## src/rtl/hmmiop_stim_pkg.sv

```systemverilog
// Shared types and constants for the HMMIOP stimulus sequencer.
// Phase-table entry layout is {rst, pb1, sw, count}, MSB first.
package hmmiop_stim_pkg;

    typedef enum logic [1:0] {
        ST_IDLE = 2'd0,
        ST_RUN  = 2'd1,
        ST_DONE = 2'd2
    } state_t;

    localparam logic        IDLE_RST         = 1'b1;
    localparam logic        IDLE_PB1         = 1'b1;
    localparam logic [15:0] DEFAULT_SIG_POLY = 16'h8016;

    function automatic int ent_w(input int sw_w, input int cnt_w);
        return 2 + sw_w + cnt_w;
    endfunction

    function automatic int sw_lsb(input int cnt_w);
        return cnt_w;
    endfunction

    function automatic int pb1_bit(input int sw_w, input int cnt_w);
        return cnt_w + sw_w;
    endfunction

    function automatic int rst_bit(input int sw_w, input int cnt_w);
        return cnt_w + sw_w + 1;
    endfunction

endpackage

```

## src/rtl/hmmiop_stim_sequencer_misr.sv

```systemverilog
// Multiple-input signature register compacting the DUT LED bus.
// Clear has priority over enable.
module stim_misr
    import hmmiop_stim_pkg::*;
#(
    parameter int              SIG_W    = 16,
    parameter logic [SIG_W-1:0] SIG_POLY = SIG_W'(DEFAULT_SIG_POLY)
) (
    input  logic             i_clk,
    input  logic             i_rst,
    input  logic             i_en,
    input  logic             i_clr,
    input  logic [SIG_W-1:0] i_din,
    output logic [SIG_W-1:0] o_sig
);

    logic [SIG_W-1:0] r_sig;
    logic [SIG_W-1:0] w_sig_nxt;

    always_comb begin
        w_sig_nxt = r_sig;
        if (i_clr) begin
            w_sig_nxt = '0;
        end else if (i_en) begin
            w_sig_nxt = {r_sig[SIG_W-2:0], 1'b0}
                      ^ (r_sig[SIG_W-1] ? SIG_POLY : '0)
                      ^ i_din;
        end
    end

    always_ff @(posedge i_clk or posedge i_rst) begin
        if (i_rst) begin
            r_sig <= '0;
        end else begin
            r_sig <= w_sig_nxt;
        end
    end

    assign o_sig = r_sig;

endmodule

```

## src/rtl/hmmiop_stim_sequencer.sv

```systemverilog
// Table-driven Reset/PB1/SW stimulus sequencer for the cjbRISC HMMIOP
// processor, with looping, abort and an LED signature.
module hmmiop_stim_sequencer
    import hmmiop_stim_pkg::*;
#(
    parameter int               SW_W       = 4,
    parameter int               LED_W      = 8,
    parameter int               NUM_PHASES = 4,
    parameter int               CNT_W      = 16,
    parameter int               TOT_W      = 24,
    parameter int               SIG_W      = 16,
    parameter logic [SIG_W-1:0] SIG_POLY   = SIG_W'(DEFAULT_SIG_POLY)
) (
    input  logic                          i_clk,
    input  logic                          i_rst,
    input  logic                          i_start,
    input  logic                          i_abort,
    input  logic                          i_loop_en,
    input  logic                          i_cfg_we,
    input  logic [$clog2(NUM_PHASES)-1:0] i_cfg_addr,
    input  logic [2+SW_W+CNT_W-1:0]       i_cfg_data,
    input  logic [LED_W-1:0]              i_led_in,
    output logic                          o_dut_reset,
    output logic                          o_dut_pb1,
    output logic [SW_W-1:0]               o_dut_sw,
    output logic                          o_busy,
    output logic                          o_done,
    output logic [$clog2(NUM_PHASES)-1:0] o_cur_phase,
    output logic [TOT_W-1:0]              o_cycle_cnt,
    output logic [SIG_W-1:0]              o_signature
);

    localparam int PH_W   = $clog2(NUM_PHASES);
    localparam int ENT_W  = ent_w(SW_W, CNT_W);
    localparam int SW_LSB = sw_lsb(CNT_W);
    localparam int PB_BIT = pb1_bit(SW_W, CNT_W);
    localparam int RS_BIT = rst_bit(SW_W, CNT_W);
    localparam logic [PH_W-1:0] LAST_PH = PH_W'(NUM_PHASES - 1);

    state_t            r_state;
    state_t            w_state_nxt;
    logic [ENT_W-1:0]  r_tab [NUM_PHASES];
    logic [CNT_W-1:0]  r_remain;
    logic [CNT_W-1:0]  w_remain_nxt;
    logic [PH_W-1:0]   r_phase;
    logic [PH_W-1:0]   w_phase_nxt;
    logic              r_dut_reset;
    logic              w_rst_nxt;
    logic              r_pb1;
    logic              w_pb1_nxt;
    logic [SW_W-1:0]   r_sw;
    logic [SW_W-1:0]   w_sw_nxt;
    logic              r_busy;
    logic              w_busy_nxt;
    logic              r_done;
    logic              w_done_nxt;
    logic [TOT_W-1:0]  r_cyc;
    logic [TOT_W-1:0]  w_cyc_nxt;

    logic              w_start_ok;
    logic              w_ld_en;
    logic [PH_W-1:0]   w_ld_idx;
    logic [ENT_W-1:0]  w_ld;
    logic              w_to_idle;
    logic [PH_W-1:0]   w_nxt_idx;
    logic [ENT_W-1:0]  w_ent0;
    logic [ENT_W-1:0]  w_entn;
    logic              w_cnt0_nz;
    logic              w_cntn_nz;
    logic              w_misr_en;
    logic [SIG_W-1:0]  w_din;

    always_comb begin
        w_nxt_idx = (r_phase == LAST_PH) ? '0 : r_phase + 1'b1;
        w_ent0    = r_tab[0];
        w_entn    = r_tab[w_nxt_idx];
        w_cnt0_nz = (w_ent0[CNT_W-1:0] != '0);
        w_cntn_nz = (w_entn[CNT_W-1:0] != '0);
    end

    always_comb begin
        w_state_nxt  = r_state;
        w_phase_nxt  = r_phase;
        w_remain_nxt = r_remain;
        w_rst_nxt    = r_dut_reset;
        w_pb1_nxt    = r_pb1;
        w_sw_nxt     = r_sw;
        w_done_nxt   = r_done;
        w_cyc_nxt    = r_cyc;
        w_start_ok   = 1'b0;
        w_ld_en      = 1'b0;
        w_ld_idx     = '0;
        w_ld         = w_ent0;
        w_to_idle    = 1'b0;

        unique case (r_state)
            ST_RUN: begin
                if (r_cyc != '1) begin
                    w_cyc_nxt = r_cyc + 1'b1;
                end
                if (i_abort) begin
                    w_state_nxt = ST_IDLE;
                    w_to_idle   = 1'b1;
                end else if (r_remain > CNT_W'(1)) begin
                    w_remain_nxt = r_remain - 1'b1;
                end else if (r_phase != LAST_PH && w_cntn_nz) begin
                    w_ld_en  = 1'b1;
                    w_ld_idx = w_nxt_idx;
                    w_ld     = w_entn;
                end else if (i_loop_en && w_cnt0_nz) begin
                    w_ld_en = 1'b1;
                end else begin
                    w_state_nxt = ST_DONE;
                    w_done_nxt  = 1'b1;
                    w_to_idle   = 1'b1;
                end
            end
            default: begin
                if (i_start && !i_abort) begin
                    w_start_ok = 1'b1;
                    w_cyc_nxt  = '0;
                    w_to_idle  = 1'b1;
                    // Empty program: finish without entering RUN
                    if (w_cnt0_nz) begin
                        w_state_nxt = ST_RUN;
                        w_done_nxt  = 1'b0;
                        w_ld_en     = 1'b1;
                    end else begin
                        w_state_nxt = ST_DONE;
                        w_done_nxt  = 1'b1;
                    end
                end
            end
        endcase

        if (w_to_idle) begin
            w_phase_nxt = '0;
            w_rst_nxt   = IDLE_RST;
            w_pb1_nxt   = IDLE_PB1;
            w_sw_nxt    = '0;
        end
        if (w_ld_en) begin
            w_phase_nxt  = w_ld_idx;
            w_remain_nxt = w_ld[CNT_W-1:0];
            w_rst_nxt    = w_ld[RS_BIT];
            w_pb1_nxt    = w_ld[PB_BIT];
            w_sw_nxt     = w_ld[SW_LSB +: SW_W];
        end
        w_busy_nxt = (w_state_nxt == ST_RUN);
    end

    always_ff @(posedge i_clk or posedge i_rst) begin
        if (i_rst) begin
            r_state     <= ST_IDLE;
            r_phase     <= '0;
            r_remain    <= '0;
            r_dut_reset <= IDLE_RST;
            r_pb1       <= IDLE_PB1;
            r_sw        <= '0;
            r_busy      <= 1'b0;
            r_done      <= 1'b0;
            r_cyc       <= '0;
        end else begin
            r_state     <= w_state_nxt;
            r_phase     <= w_phase_nxt;
            r_remain    <= w_remain_nxt;
            r_dut_reset <= w_rst_nxt;
            r_pb1       <= w_pb1_nxt;
            r_sw        <= w_sw_nxt;
            r_busy      <= w_busy_nxt;
            r_done      <= w_done_nxt;
            r_cyc       <= w_cyc_nxt;
        end
    end

    // Writes land after this cycle's table read, so a run starting now sees old data
    always_ff @(posedge i_clk or posedge i_rst) begin
        if (i_rst) begin
            for (int i = 0; i < NUM_PHASES; i++) begin
                r_tab[i] <= '0;
            end
        end else if (i_cfg_we && r_state != ST_RUN
                     && int'(i_cfg_addr) < NUM_PHASES) begin
            r_tab[i_cfg_addr] <= i_cfg_data;
        end
    end

    always_comb begin
        w_din = '0;
        w_din[LED_W-1:0] = i_led_in;
    end

    assign w_misr_en = r_busy && !r_dut_reset;

    stim_misr #(
        .SIG_W    (SIG_W),
        .SIG_POLY (SIG_POLY)
    ) u_misr (
        .i_clk (i_clk),
        .i_rst (i_rst),
        .i_en  (w_misr_en),
        .i_clr (w_start_ok),
        .i_din (w_din),
        .o_sig (o_signature)
    );

    assign o_dut_reset = r_dut_reset;
    assign o_dut_pb1   = r_pb1;
    assign o_dut_sw    = r_sw;
    assign o_busy      = r_busy;
    assign o_done      = r_done;
    assign o_cur_phase = r_phase;
    assign o_cycle_cnt = r_cyc;

endmodule
```

## config.mk

```make
export PLATFORM = asap7
export DESIGN_NAME = hmmiop_stim_sequencer
export DESIGN_NICKNAME = d
export VERILOG_FILES = /design/src/rtl/hmmiop_stim_pkg.sv /design/src/rtl/hmmiop_stim_sequencer_misr.sv /design/src/rtl/hmmiop_stim_sequencer.sv
export SDC_FILE = /design/constraint.sdc
export NUM_CORES = 1
export LEC_CHECK = 0
export BUFFER_PORTS_ARGS = -buffer_cell BUFx2_ASAP7_75t_R
export CAP_MARGIN = 20
export CORE_MARGIN = 1
export CORE_UTILIZATION = 45
export CORNER = BC
export CTS_CLUSTER_DIAMETER = 15
export CTS_CLUSTER_SIZE = 30
export DETAILED_ROUTE_END_ITERATION = 8
export PLACE_DENSITY_LB_ADDON = 0.3
export SYNTH_ARGS = -nofsm -noshare
export SYNTH_HDL_FRONTEND = slang
export SYNTH_SLANG_ARGS = --single-unit
```

## constraint.sdc

```tcl
# times in ps, capacitances in fF
create_clock -name i_clk -period 720 [get_ports i_clk]
set_clock_uncertainty 10 [all_clocks]
set_input_delay 216 -clock i_clk [delete_from_list [all_inputs] [get_ports i_clk]]
set_output_delay 216 -clock i_clk [all_outputs]
set_load 0.5 [all_outputs]
```

==> summary.md, run 1 <==
• pwr/cell area: 8380 mW/mm^2
• Req. time, crit path: 494 ps
• Clock Latency Late Sink: 64 ps
• Std-Cell Core Area: 275 sq um
• relative slew slack: 0.524
• portion of the clock cycle consumed by the worst path in the final layout: 0.703
• origin of the worst min-delay path: u_misr.o_sig[14]$_DFFE_PP0P_
• Final Wtd Congestion: 0.535
• via count of the first global-routing pass: 7659
• Clk Tree Root Cell: BUFx4_ASAP7_75t_R
• largest net degree at the start of global routing: 69
• Highest Clock Rate: 1980 MHz
• post-synth cell types: 34
• hold bufs inserted after CTS: 0
• area grow syn2layout: 14.7%
• final period demand of the worst path: 506 ps
• area of the mapped netlist: 126 sq um
• Vias: 8741
• worst setup path startpoint: o_cur_phase[0]$_DFFE_PP0P_
• Fillers: 1458
• final core utilization: 0.525
• cts bufs inserted: 17
• total of max-cap violations: 0
• initial core utilization: 0.458
• post_cts resized: 0
• number of register bits inferred by synthesis: 156
• Reg clk slew, reported paths: 13 ps
• Worst setup SP type: flop
• Critical Path AT: 280 ps
• number of DRC violations after detailed routing: 0
• Final setup viols: 0
• CTS tree: done
• path type of the worst setup path: reg2out
• kind of end point of the critical path: output pin
• M3 wire len: 1170 um
• Max Transition Viols Final: 0
• detailed-routed wire length on M4: 221 um
• average size of a mapped cell: 0.144 sq um
• standard-cell row count: 61
• Via density: 7.14
• average wire length per cell after detail routing: 2.03 um
• overflow left after global routing: 0
• Top Ports: 88
• number of synthesis warnings: 1
• post-detailed-routing wire length: 2480 um
• synthesized instance count: 871
• Setup WS pre-CTS: 235 ps
• CTS H-tree lvls: 4
• min-delay worst type: reg2reg
• Die Y-Extent: 18.7 um
• DRT iter0 DRCs: 202
• Reg2Reg Launch Point: o_cur_phase[1]$_DFFE_PP0P_
• maximum buffer depth of the clock tree: 2
• worst-path maximum fanout: 68
• maximum vdd drop: 2550 uV
• transition time of the tightest slew-check pin: 152 ps
• fraction of final layout cells sized beyond drive strength 1: 0.312
• count of antenna-violating nets left after detailed routing: 0
• Post-CTS Setup Repair Bufs: 0
• number of hold-slack violations in the final timing report: 0
• count of port buffers added during placement: 87
• antenna fix cells: 0
• Overall Global Routing Usage: 0.0864
• Final Worst Setup Slack: 214 ps
• die width: 18.7 um
• floorplan die area: 350 sq um
• run status: finished clean
• wire length of the first global-routing pass: 3930 um
• wl on M2: 1040 um
• fraction of the yosys area taken by sequential cells: 0.470
• Post-DP HPWL: 1730 um
• layout net count: 1127
• clock sink total: 156
• sum of negative setup slack: 0 ps
• setup repair after global routing missed its margin: false
• drt pass-1 iters: 4
• leakage dissipation: 71.0 nW
==> registers in the layout, summed over array words and instances, names as in the netlist <==
name / cells
r_state: 2
r_tab: 66
o_dut_reset: 1
o_cycle_cnt: 24
o_cur_phase: 2
u_misr.o_sig: 16
o_dut_sw: 4
o_done: 1
r_remain: 16
w_ent0: 22
o_busy: 1
o_dut_pb1: 1
==> final cells by class <==
type                    instances  area [sq um]  share of cell area
clock inverters                10          1.15             0.00798
clock buffers                  22          4.20              0.0291
inverters                      95          4.18              0.0290
repair buffers                 94          6.95              0.0482
multi-input cells             569          58.3               0.404
well taps                     122          3.56              0.0246
flip-flops and latches        156          59.1               0.410
tie cells                     156          6.82              0.0473
==> cell usage after synthesis <==
| master | instances | area [sq um] |
|---|---|---|
| DFFASRHQNx1_ASAP7_75t_R | 156 | 59.1 |
| NAND2x1_ASAP7_75t_R | 127 | 11.1 |
| OA21x2_ASAP7_75t_R | 119 | 12.1 |
| INVx1_ASAP7_75t_R | 95 | 4.16 |
| AO21x1_ASAP7_75t_R | 61 | 5.34 |
| BUFx2_ASAP7_75t_R | 38 | 2.77 |
| OAI21x1_ASAP7_75t_R | 35 | 4.08 |
| OA211x2_ASAP7_75t_R | 31 | 3.62 |
| OR3x1_ASAP7_75t_R | 30 | 2.62 |
| OR2x2_ASAP7_75t_R | 28 | 2.45 |
| AND3x1_ASAP7_75t_R | 20 | 1.75 |
| AND2x2_ASAP7_75t_R | 15 | 1.31 |
| OAI22x1_ASAP7_75t_R | 15 | 2.19 |
| OR4x1_ASAP7_75t_R | 12 | 1.22 |
| AOI21x1_ASAP7_75t_R | 11 | 1.28 |
| AND4x1_ASAP7_75t_R | 10 | 1.02 |
| NOR2x1_ASAP7_75t_R | 10 | 0.875 |
| XNOR2x2_ASAP7_75t_R | 9 | 1.44 |
| BUFx3_ASAP7_75t_R | 8 | 0.700 |
| XOR2x2_ASAP7_75t_R | 7 | 1.12 |
| AO221x1_ASAP7_75t_R | 6 | 0.875 |
| AO31x2_ASAP7_75t_R | 5 | 1.17 |
| AO32x1_ASAP7_75t_R | 4 | 0.467 |
| NOR3x1_ASAP7_75t_R | 4 | 0.642 |
| AND5x1_ASAP7_75t_R | 3 | 0.350 |
| AOI221x1_ASAP7_75t_R | 2 | 0.408 |
| BUFx6f_ASAP7_75t_R | 2 | 0.292 |
| OR5x1_ASAP7_75t_R | 2 | 0.233 |
| AO211x2_ASAP7_75t_R | 1 | 0.233 |
| BUFx12f_ASAP7_75t_R | 1 | 0.262 |
| BUFx4f_ASAP7_75t_R | 1 | 0.117 |
| NAND2x2_ASAP7_75t_R | 1 | 0.146 |
| OA31x2_ASAP7_75t_R | 1 | 0.219 |
| TIEHIx1_ASAP7_75t_R | 1 | 0.0437 |
==> layout by cell type, fill, tap and decap left out, drive strengths merged <==
cell type / count
AO221: 6
OR5: 2
XNOR2: 9
OA31: 1
NOR3: 4
OAI22: 15
XOR2: 7
AND5: 3
INV: 104
CKINVDC: 1
NAND2: 128
AOI21: 11
AO31: 5
AND3: 20
DFFASRHQN: 156
OR2: 28
NOR2: 10
AO211: 1
OR3: 30
AND4: 10
AOI221: 2
OAI21: 35
OA211: 31
AND2: 15
AO32: 4
AO21: 61
BUF: 116
OA21: 119
TIEHI: 156
OR4: 12
==> kinds of logic after synthesis <==
kind of cell,after synthesis,synth area share
compound gates,291,0.255
xor+xnor,16,0.0204
buf+inv,145,0.0659
flops,156,0.470
other cells,1,0.000348
simple gates,262,0.189
==> power by group <==
part / switching (mW) / total [mW] / internal [mW]
clock: 0.136 / 0.306 / 0.170
combinational: 0.177 / 0.393 / 0.216
sequential: 0.0924 / 0.510 / 0.418
total: 0.405 / 1.21 / 0.804
==> layer usage <==
layer / vias up / share of wire / global-route usage
M4: 51 / 0.089 / 0.0188
M3: 475 / 0.47 / 0.162
M6: 0 / 0 / 0
M1: 3239 / - / -
M2: 4976 / 0.42 / 0.228
M7: - / 0 / 0
M5: 0 / 0.021 / 0.0187
==> through the flow <==
step / area, sq um / instances / hold slack, ps / total power, mW
3_5_place_dp: 139 / 1192 / 28.9 / 0.906
3_3_place_gp: 139 / 1192 / 28.7 / 0.904
6_report: 144 / 1224 / 28.8 / 1.21
4_1_cts: 144 / 1224 / 29.1 / 1.21
5_1_grt: 144 / 1224 / 31.7 / 1.25
2_1_floorplan: 133 / 1026 / 27.4 / 0.850
==> critical path, stage by stage (launching register included) <==
cell and delay, ps:
DFFASRHQNx1_ASAP7_75t_R 39, BUFx3_ASAP7_75t_R 56, INVx1_ASAP7_75t_R 83, BUFx2_ASAP7_75t_R 34
==> worst paths after layout <==
kind	slack, ps	cells past startpoint	to
min in group asynchronous	170	2	r_remain[5]$_DFFE_PP0P_
setup reg to reg	224	8	r_remain[3]$_DFFE_PP0P_
hold reg to reg	29	1	u_misr.o_sig[14]$_DFFE_PP0P_
setup / recovery	214	3	o_cur_phase[0]
max in group asynchronous	414	3	r_tab[21]$_DFFE_PP0P_
hold / removal	29	1	u_misr.o_sig[14]$_DFFE_PP0P_
Note: power is estimated with default switching activity, not from simulation.
==> run 2, diff against run 1 <==
==> constraint.sdc (replaced) <==
# times in ps, capacitances in fF
create_clock -name i_clk -period 520 [get_ports i_clk]
set_clock_uncertainty 10 [all_clocks]
set_input_delay 156 -clock i_clk [delete_from_list [all_inputs] [get_ports i_clk]]
set_output_delay 156 -clock i_clk [all_outputs]
set_load 0.5 [all_outputs]
==> run 2 against run 1 <==
Compared with the run above:
- sequential power rose by 40%
- worst hold slack improved by 0.16 ps
- die area did not move
- critical path type is now reg2reg
- highest routed layer unchanged
==> summary.md, run 2 (synthesis gave the netlist of run 1 again) <==
• Critical Path AT: 455 ps, +175 ps
• post-detailed-routing wire length: 2510 um, +0.85%
• max reg flops: 66, unchanged
• cell area after layout: 146 sq um, +1.0%
• worst-path maximum fanout: 24, -65%
• fraction of power consumed by the clock network: 0.261, +0.008
• largest net degree at the start of global routing: 71, +2.9%
• overflow left after global routing: 0, unchanged
• Clock Latency Late Sink: 65 ps, about the same
• pwr/cell area: 11600 mW/mm^2, +39%
• DRT iter0 DRCs: 264, +31%
• Worst setup SP type: flop
• average wire length per cell after detail routing: 2.04 um, +0.52%
• relative slew slack: 0.525, +0.000762
• Vias: 8648, -1.1%
• switching part of the total power: 0.337, +0.00206
• Reg clk slew, reported paths: 14 ps, about the same
• initial core utilization: 0.458, unchanged
• Clk Tree Root Cell: BUFx4_ASAP7_75t_R
• Std-Cell Core Area: 275 sq um, unchanged
• Overall Global Routing Usage: 0.0879, +0.00146
• Final Worst Setup Slack: 103 ps, -111 ps
• most frequent cells in the layout: DFFASRHQNx1_ASAP7_75t_R, TIEHIx1_ASAP7_75t_R, NAND2x1_ASAP7_75t_R
• die width: 18.7 um, unchanged
• Max Transition Viols Final: 0, unchanged
• wire length of the first global-routing pass: 3990 um, +1.5%
• maximum buffer depth of the clock tree: 2, unchanged
• number of DRC violations after detailed routing: 0, unchanged
• standard-cell row count: 61, unchanged
• path type of the worst setup path: reg2reg
• internal power summed over all cells: 1.12 mW, +40%
• Post-DP HPWL: 1770 um, +2.4%
• run status: finished clean
• part of the power in registers: 0.420, -0.002
• cts bufs inserted: 17, unchanged
• Post-CTS Setup Repair Bufs: 0, unchanged
• Die Y-Extent: 18.7 um, unchanged
• portion of the clock cycle consumed by the worst path in the final layout: 0.802
• post_cts resized: 0, unchanged
• CTS H-tree lvls: 4, unchanged
• fraction of final layout cells sized beyond drive strength 1: 0.315, +0.00249
• floorplan die area: 350 sq um, unchanged
• combinational cell fraction of total power: 0.320, -0.005
• hold bufs inserted after CTS: 0, unchanged
• Top Ports: 88, unchanged
• Highest Clock Rate: 2400 MHz
• area grow syn2layout: 15.9%
• antenna fix cells: 0, unchanged
• count of port buffers added during placement: 87, unchanged
• Final setup viols: 0, unchanged
• number of hold-slack violations in the final timing report: 0, unchanged
• clock sink total: 156, unchanged
• final period demand of the worst path: 417 ps
• Final Wtd Congestion: 0.563, +5.1%
• setup repair after global routing missed its margin: false
• layout net count: 1131, +0.35%
• total of max-cap violations: 0, unchanged
• sum of negative setup slack: 0 ps, unchanged
• worst slack on hold paths: 29.0 ps, +0.159 ps
• register name with the most flops: r_tab
• drt pass-1 iters: 4, unchanged
• CTS tree: done
• standard cell area after detailed placement: 139 sq um, +0.36%
• via count of the first global-routing pass: 7744, +1.1%
• transition time of the tightest slew-check pin: 152 ps, -0.244 ps
• min-delay worst type: reg2reg
• kind of end point of the critical path: flop
• leakage dissipation: 72.4 nW, +1.9%
• Via density: 7.04, -1.4%
• Req. time, crit path: 558 ps, +64 ps
• maximum vdd drop: 3360 uV, +32%
• net switching power of the design: 572 uW, +41%
• Setup WS pre-CTS: 112 ps, -123 ps
• count of antenna-violating nets left after detailed routing: 0, unchanged
==> run 2: metrics by stage <==
| step | std cells | util | total power [mW] |
|---|---|---|---|
| 2_1_floorplan | 1026 | - | 1.17 |
| 3_3_place_gp | 1195 | 0.508 | 1.26 |
| 3_5_place_dp | 1195 | 0.508 | 1.26 |
| 4_1_cts | 1227 | 0.529 | 1.70 |
| 5_1_grt | 1228 | 0.531 | 1.75 |
| 6_report | 1228 | 0.531 | 1.70 |
==> run 2: path summary, 6_finish.rpt <==
kind | startpoint | endpoint | slack [ps] | cells after the start
max in group asynchronous | i_rst | o_dut_pb1$_DFFE_PP1P_ | 322 | 3
max | o_cur_phase[1]$_DFFE_PP0P_ | r_remain[4]$_DFFE_PP0P_ | 103 | 10
max reg2reg | o_cur_phase[1]$_DFFE_PP0P_ | r_remain[4]$_DFFE_PP0P_ | 103 | 10
min | u_misr.o_sig[14]$_DFFE_PP0P_ | u_misr.o_sig[14]$_DFFE_PP0P_ | 29 | 1
min reg2reg | u_misr.o_sig[14]$_DFFE_PP0P_ | u_misr.o_sig[14]$_DFFE_PP0P_ | 29 | 1
min in group asynchronous | i_rst | u_misr.o_sig[5]$_DFFE_PP0P_ | 93 | 2
==> run 2: cell type report <==
cell class	instances	area [sq um]
timing repair buffer	98	7.77
sequential	156	59.1
tie	156	6.82
clock buffer	21	4.24
inverter	95	4.18
fill	1406	129
clock inverter	11	1.76
tap	122	3.56
multi-input combinational	569	58.3
==> run 2: metal layers <==
layer	global-route usage	vias to the layer above	routed length (um)
M1	-	3247	-
M2	0.227	4871	1060
M3	0.166	472	1170
M4	0.0220	58	213
M5	0.0201	0	57
M6	0	0	0
M7	0	-	0
==> run 2: worst max-delay path: stages, from the launching register on <==
cell and delay (ps):
DFFASRHQNx1_ASAP7_75t_R 40, BUFx3_ASAP7_75t_R 26, INVx1_ASAP7_75t_R 44, OA211x2_ASAP7_75t_R 52, OR4x1_ASAP7_75t_R 26, OR5x1_ASAP7_75t_R 35
OA31x2_ASAP7_75t_R 38, AO21x1_ASAP7_75t_R 57, BUFx3_ASAP7_75t_R 34, NOR2x1_ASAP7_75t_R 11, AO31x2_ASAP7_75t_R 18
==> run 2: power groups by stage <==
stage	Clock (mW)	Sequential, mW	Combinational [mW]
floorplan	0	0.699	0.475
global placement	0	0.720	0.537
detailed placement	0	0.719	0.541
CTS	0.447	0.711	0.543
global route	0.461	0.719	0.571
finish	0.442	0.712	0.543
==> run 3, diff against run 2 <==
==> constraint.sdc (replaced) <==
# times in ps, capacitances in fF
create_clock -name i_clk -period 410 [get_ports i_clk]
set_clock_uncertainty 10 [all_clocks]
set_input_delay 123 -clock i_clk [delete_from_list [all_inputs] [get_ports i_clk]]
set_output_delay 123 -clock i_clk [all_outputs]
set_load 0.5 [all_outputs]
==> run 3 against run 2 <==
Compared with the run above:
- clock power up 17%
- combinational power grew 27%
- wire length shrank 1.2%
- cell area down 0.50%
- global-route usage down 0.10 points
- worst hold slack lost 0.12 ps
- die area stayed put
- non-clock buffer count increased by 6
- first-iteration DRC count fell by 1.5%
- highest routed layer unchanged
==> summary.md, run 3 (synthesis gave the netlist of run 1 again) <==
• antenna fix cells: 0, unchanged
• initial core utilization: 0.458, unchanged
• average wire length per cell after detail routing: 2.01 um, -1.6%
• Critical Path AT: 397 ps, -58 ps
• CTS H-tree lvls: 4, unchanged
• Clk Tree Root Cell: BUFx4_ASAP7_75t_R
• origin of the worst min-delay path: u_misr.o_sig[14]$_DFFE_PP0P_
• leakage dissipation: 72.6 nW, +0.34%
• post-detailed-routing wire length: 2470 um, -1.2%
• Worst setup SP type: flop
• min-delay worst type: reg2reg
• die width: 18.7 um, unchanged
• kind of end point of the critical path: flop
• wire length of the first global-routing pass: 3950 um, -0.90%
• longest individual stage delay on the worst path: 60 ps, +4 ps
• most frequent cells in the layout: DFFASRHQNx1_ASAP7_75t_R, TIEHIx1_ASAP7_75t_R, NAND2x1_ASAP7_75t_R
• Req. time, crit path: 446 ps, -111 ps
• worst-path maximum fanout: 20, -17%
• Die Y-Extent: 18.7 um, unchanged
• most used cell, CP: BUFx3_ASAP7_75t_R
• pwr/cell area: 14500 mW/mm^2, +25%
• Final Worst Setup Slack: 49.1 ps, -53.7 ps
• Highest Clock Rate: 2770 MHz, +16%
• Vias: 8651, +0.035%
• floorplan die area: 350 sq um, unchanged
• post_cts resized: 0, unchanged
• number of cell instances on the worst register-to-register path: 10, unchanged
• Max Transition Viols Final: 0, unchanged
• Post-DP HPWL: 1770 um, about the same
• largest net degree at the start of global routing: 75, +5.6%
• Reg2Reg Launch Point: o_cur_phase[0]$_DFFE_PP0P_
• portion of the clock cycle consumed by the worst path in the final layout: 0.880, +0.0780
• number of hold-slack violations in the final timing report: 0, unchanged
• run status: finished clean
• max reg flops: 66, unchanged
• end of the worst register-to-register path: r_remain[4]$_DFFE_PP0P_
• final core utilization: 0.528, -0.00265
• drt pass-1 iters: 4, unchanged
• Fillers: 1459, +3.8%
• transition time of the tightest slew-check pin: 156 ps, +3.83 ps
• register name with the most flops: r_tab
• Via density: 7.02, -0.37%
• Final Wtd Congestion: 0.560, -0.55%
• clock sink total: 156, unchanged
• layout net count: 1137, +0.53%
• hold bufs inserted after CTS: 0, unchanged
• Reg clk slew, reported paths: 13 ps, about the same
• maximum vdd drop: 4030 uV, +20%
• Top Ports: 88, unchanged
• CTS tree: done
• cells traversed along the worst timing path: BUFx3 > NAND2x1 > OA211x2 > OR4x1 > OR5x1 > OA31x2 > AO21x1 > BUFx3 > NOR2x1 > AO31x2
• Final setup viols: 0, unchanged
• total of max-cap violations: 0, unchanged
• worst slack on hold paths: 28.9 ps, -0.121 ps
• fraction of final layout cells sized beyond drive strength 1: 0.318, +0.00308
• sum of negative setup slack: 0 ps, unchanged
• number of DRC violations after detailed routing: 0, unchanged
• Register-to-Register Setup Slack: 49 ps, -54 ps
• terminating pin of the worst hold path: u_misr.o_sig[14]$_DFFE_PP0P_
• slowest stage cell on the critical path: DFFASRHQNx1_ASAP7_75t_R
• area grow syn2layout: 15.3%
• maximum buffer depth of the clock tree: 2, unchanged
• cts bufs inserted: 17, unchanged
• final period demand of the worst path: 361 ps, -56.3 ps
• Post-CTS Setup Repair Bufs: 0, unchanged
• relative slew slack: 0.513, -0.0120
• Setup WS pre-CTS: 53.6 ps, -58.3 ps
• count of antenna-violating nets left after detailed routing: 0, unchanged
• count of port buffers added during placement: 87, unchanged
• standard-cell row count: 61, unchanged
• via count of the first global-routing pass: 7739, -0.065%
• cell depth of the worst min-delay path: 1, unchanged
• setup repair after global routing missed its margin: false
• Overall Global Routing Usage: 0.0869, -0.000996
• Clock Latency Late Sink: 64 ps, about the same
• overflow left after global routing: 0, unchanged
• DRT iter0 DRCs: 260, -1.5%
• Std-Cell Core Area: 275 sq um, unchanged
• path type of the worst setup path: reg2reg
[run 3: cell count changes in the layout (fill, tap and decap cells not counted), sizes merged]
cell     previous run  this run
BUF               119       124
CKINVDC             3         0
INV               103       106
[run 3: final cells by class]
class                   count  area, sq um  share of cell area
inverters                  95         4.18              0.0288
repair buffers            104         8.18              0.0564
flip-flops and latches    156         59.1               0.408
clock buffers              20         3.85              0.0265
well taps                 122         3.56              0.0245
multi-input cells         569         58.3               0.402
tie cells                 156         6.82              0.0470
clock inverters            11         1.02             0.00704
[run 3: how the worst max path moves through the flow]
| stage | endpoint | depth (start not counted) | startpoint | slack [ps] |
|---|---|---|---|---|
| floorplan | o_dut_pb1$_DFFE_PP1P_ | 1 | i_rst | 71 |
| global placement | r_remain[5]$_DFFE_PP0P_ | 9 | i_abort | 59 |
| detailed placement | r_remain[5]$_DFFE_PP0P_ | 9 | i_abort | 54 |
| CTS | r_remain[5]$_DFFE_PP0P_ | 10 | o_cur_phase[0]$_DFFE_PP0P_ | 53 |
| global route | r_remain[5]$_DFFE_PP0P_ | 10 | o_cur_phase[0]$_DFFE_PP0P_ | 41 |
| finish | r_remain[4]$_DFFE_PP0P_ | 10 | o_cur_phase[0]$_DFFE_PP0P_ | 49 |
[run 3: critical path, delay by kind of cell (launching register included)]
kind / cells / cell delay [ps]
buffers and inverters: 2 / 70
AOI/OAI and AO/OA: 4 / 116
DFF: 1 / 60
and+or+nand+nor: 4 / 82
[run 3: power by group]
part	internal, mW	total (mW)	switching, mW
logic	0.383	0.692	0.309
registers	0.734	0.896	0.163
clock network	0.278	0.516	0.238
[run 3: through the flow]
stage	instances	power, mW	area (sq um)
2_1_floorplan	1026	1.49	133
3_3_place_gp	1202	1.59	140
3_5_place_dp	1202	1.60	140
4_1_cts	1233	2.11	145
5_1_grt	1233	2.17	145
6_report	1233	2.10	145
[run 3: routing by layer]
layer	up-vias	GRT usage	wire (um)
M1	3258	-	-
M2	4827	0.228	1030
M3	511	0.162	1150
M4	55	0.0199	237
M5	0	0.0205	59
M6	0	0	0
M7	-	0	0
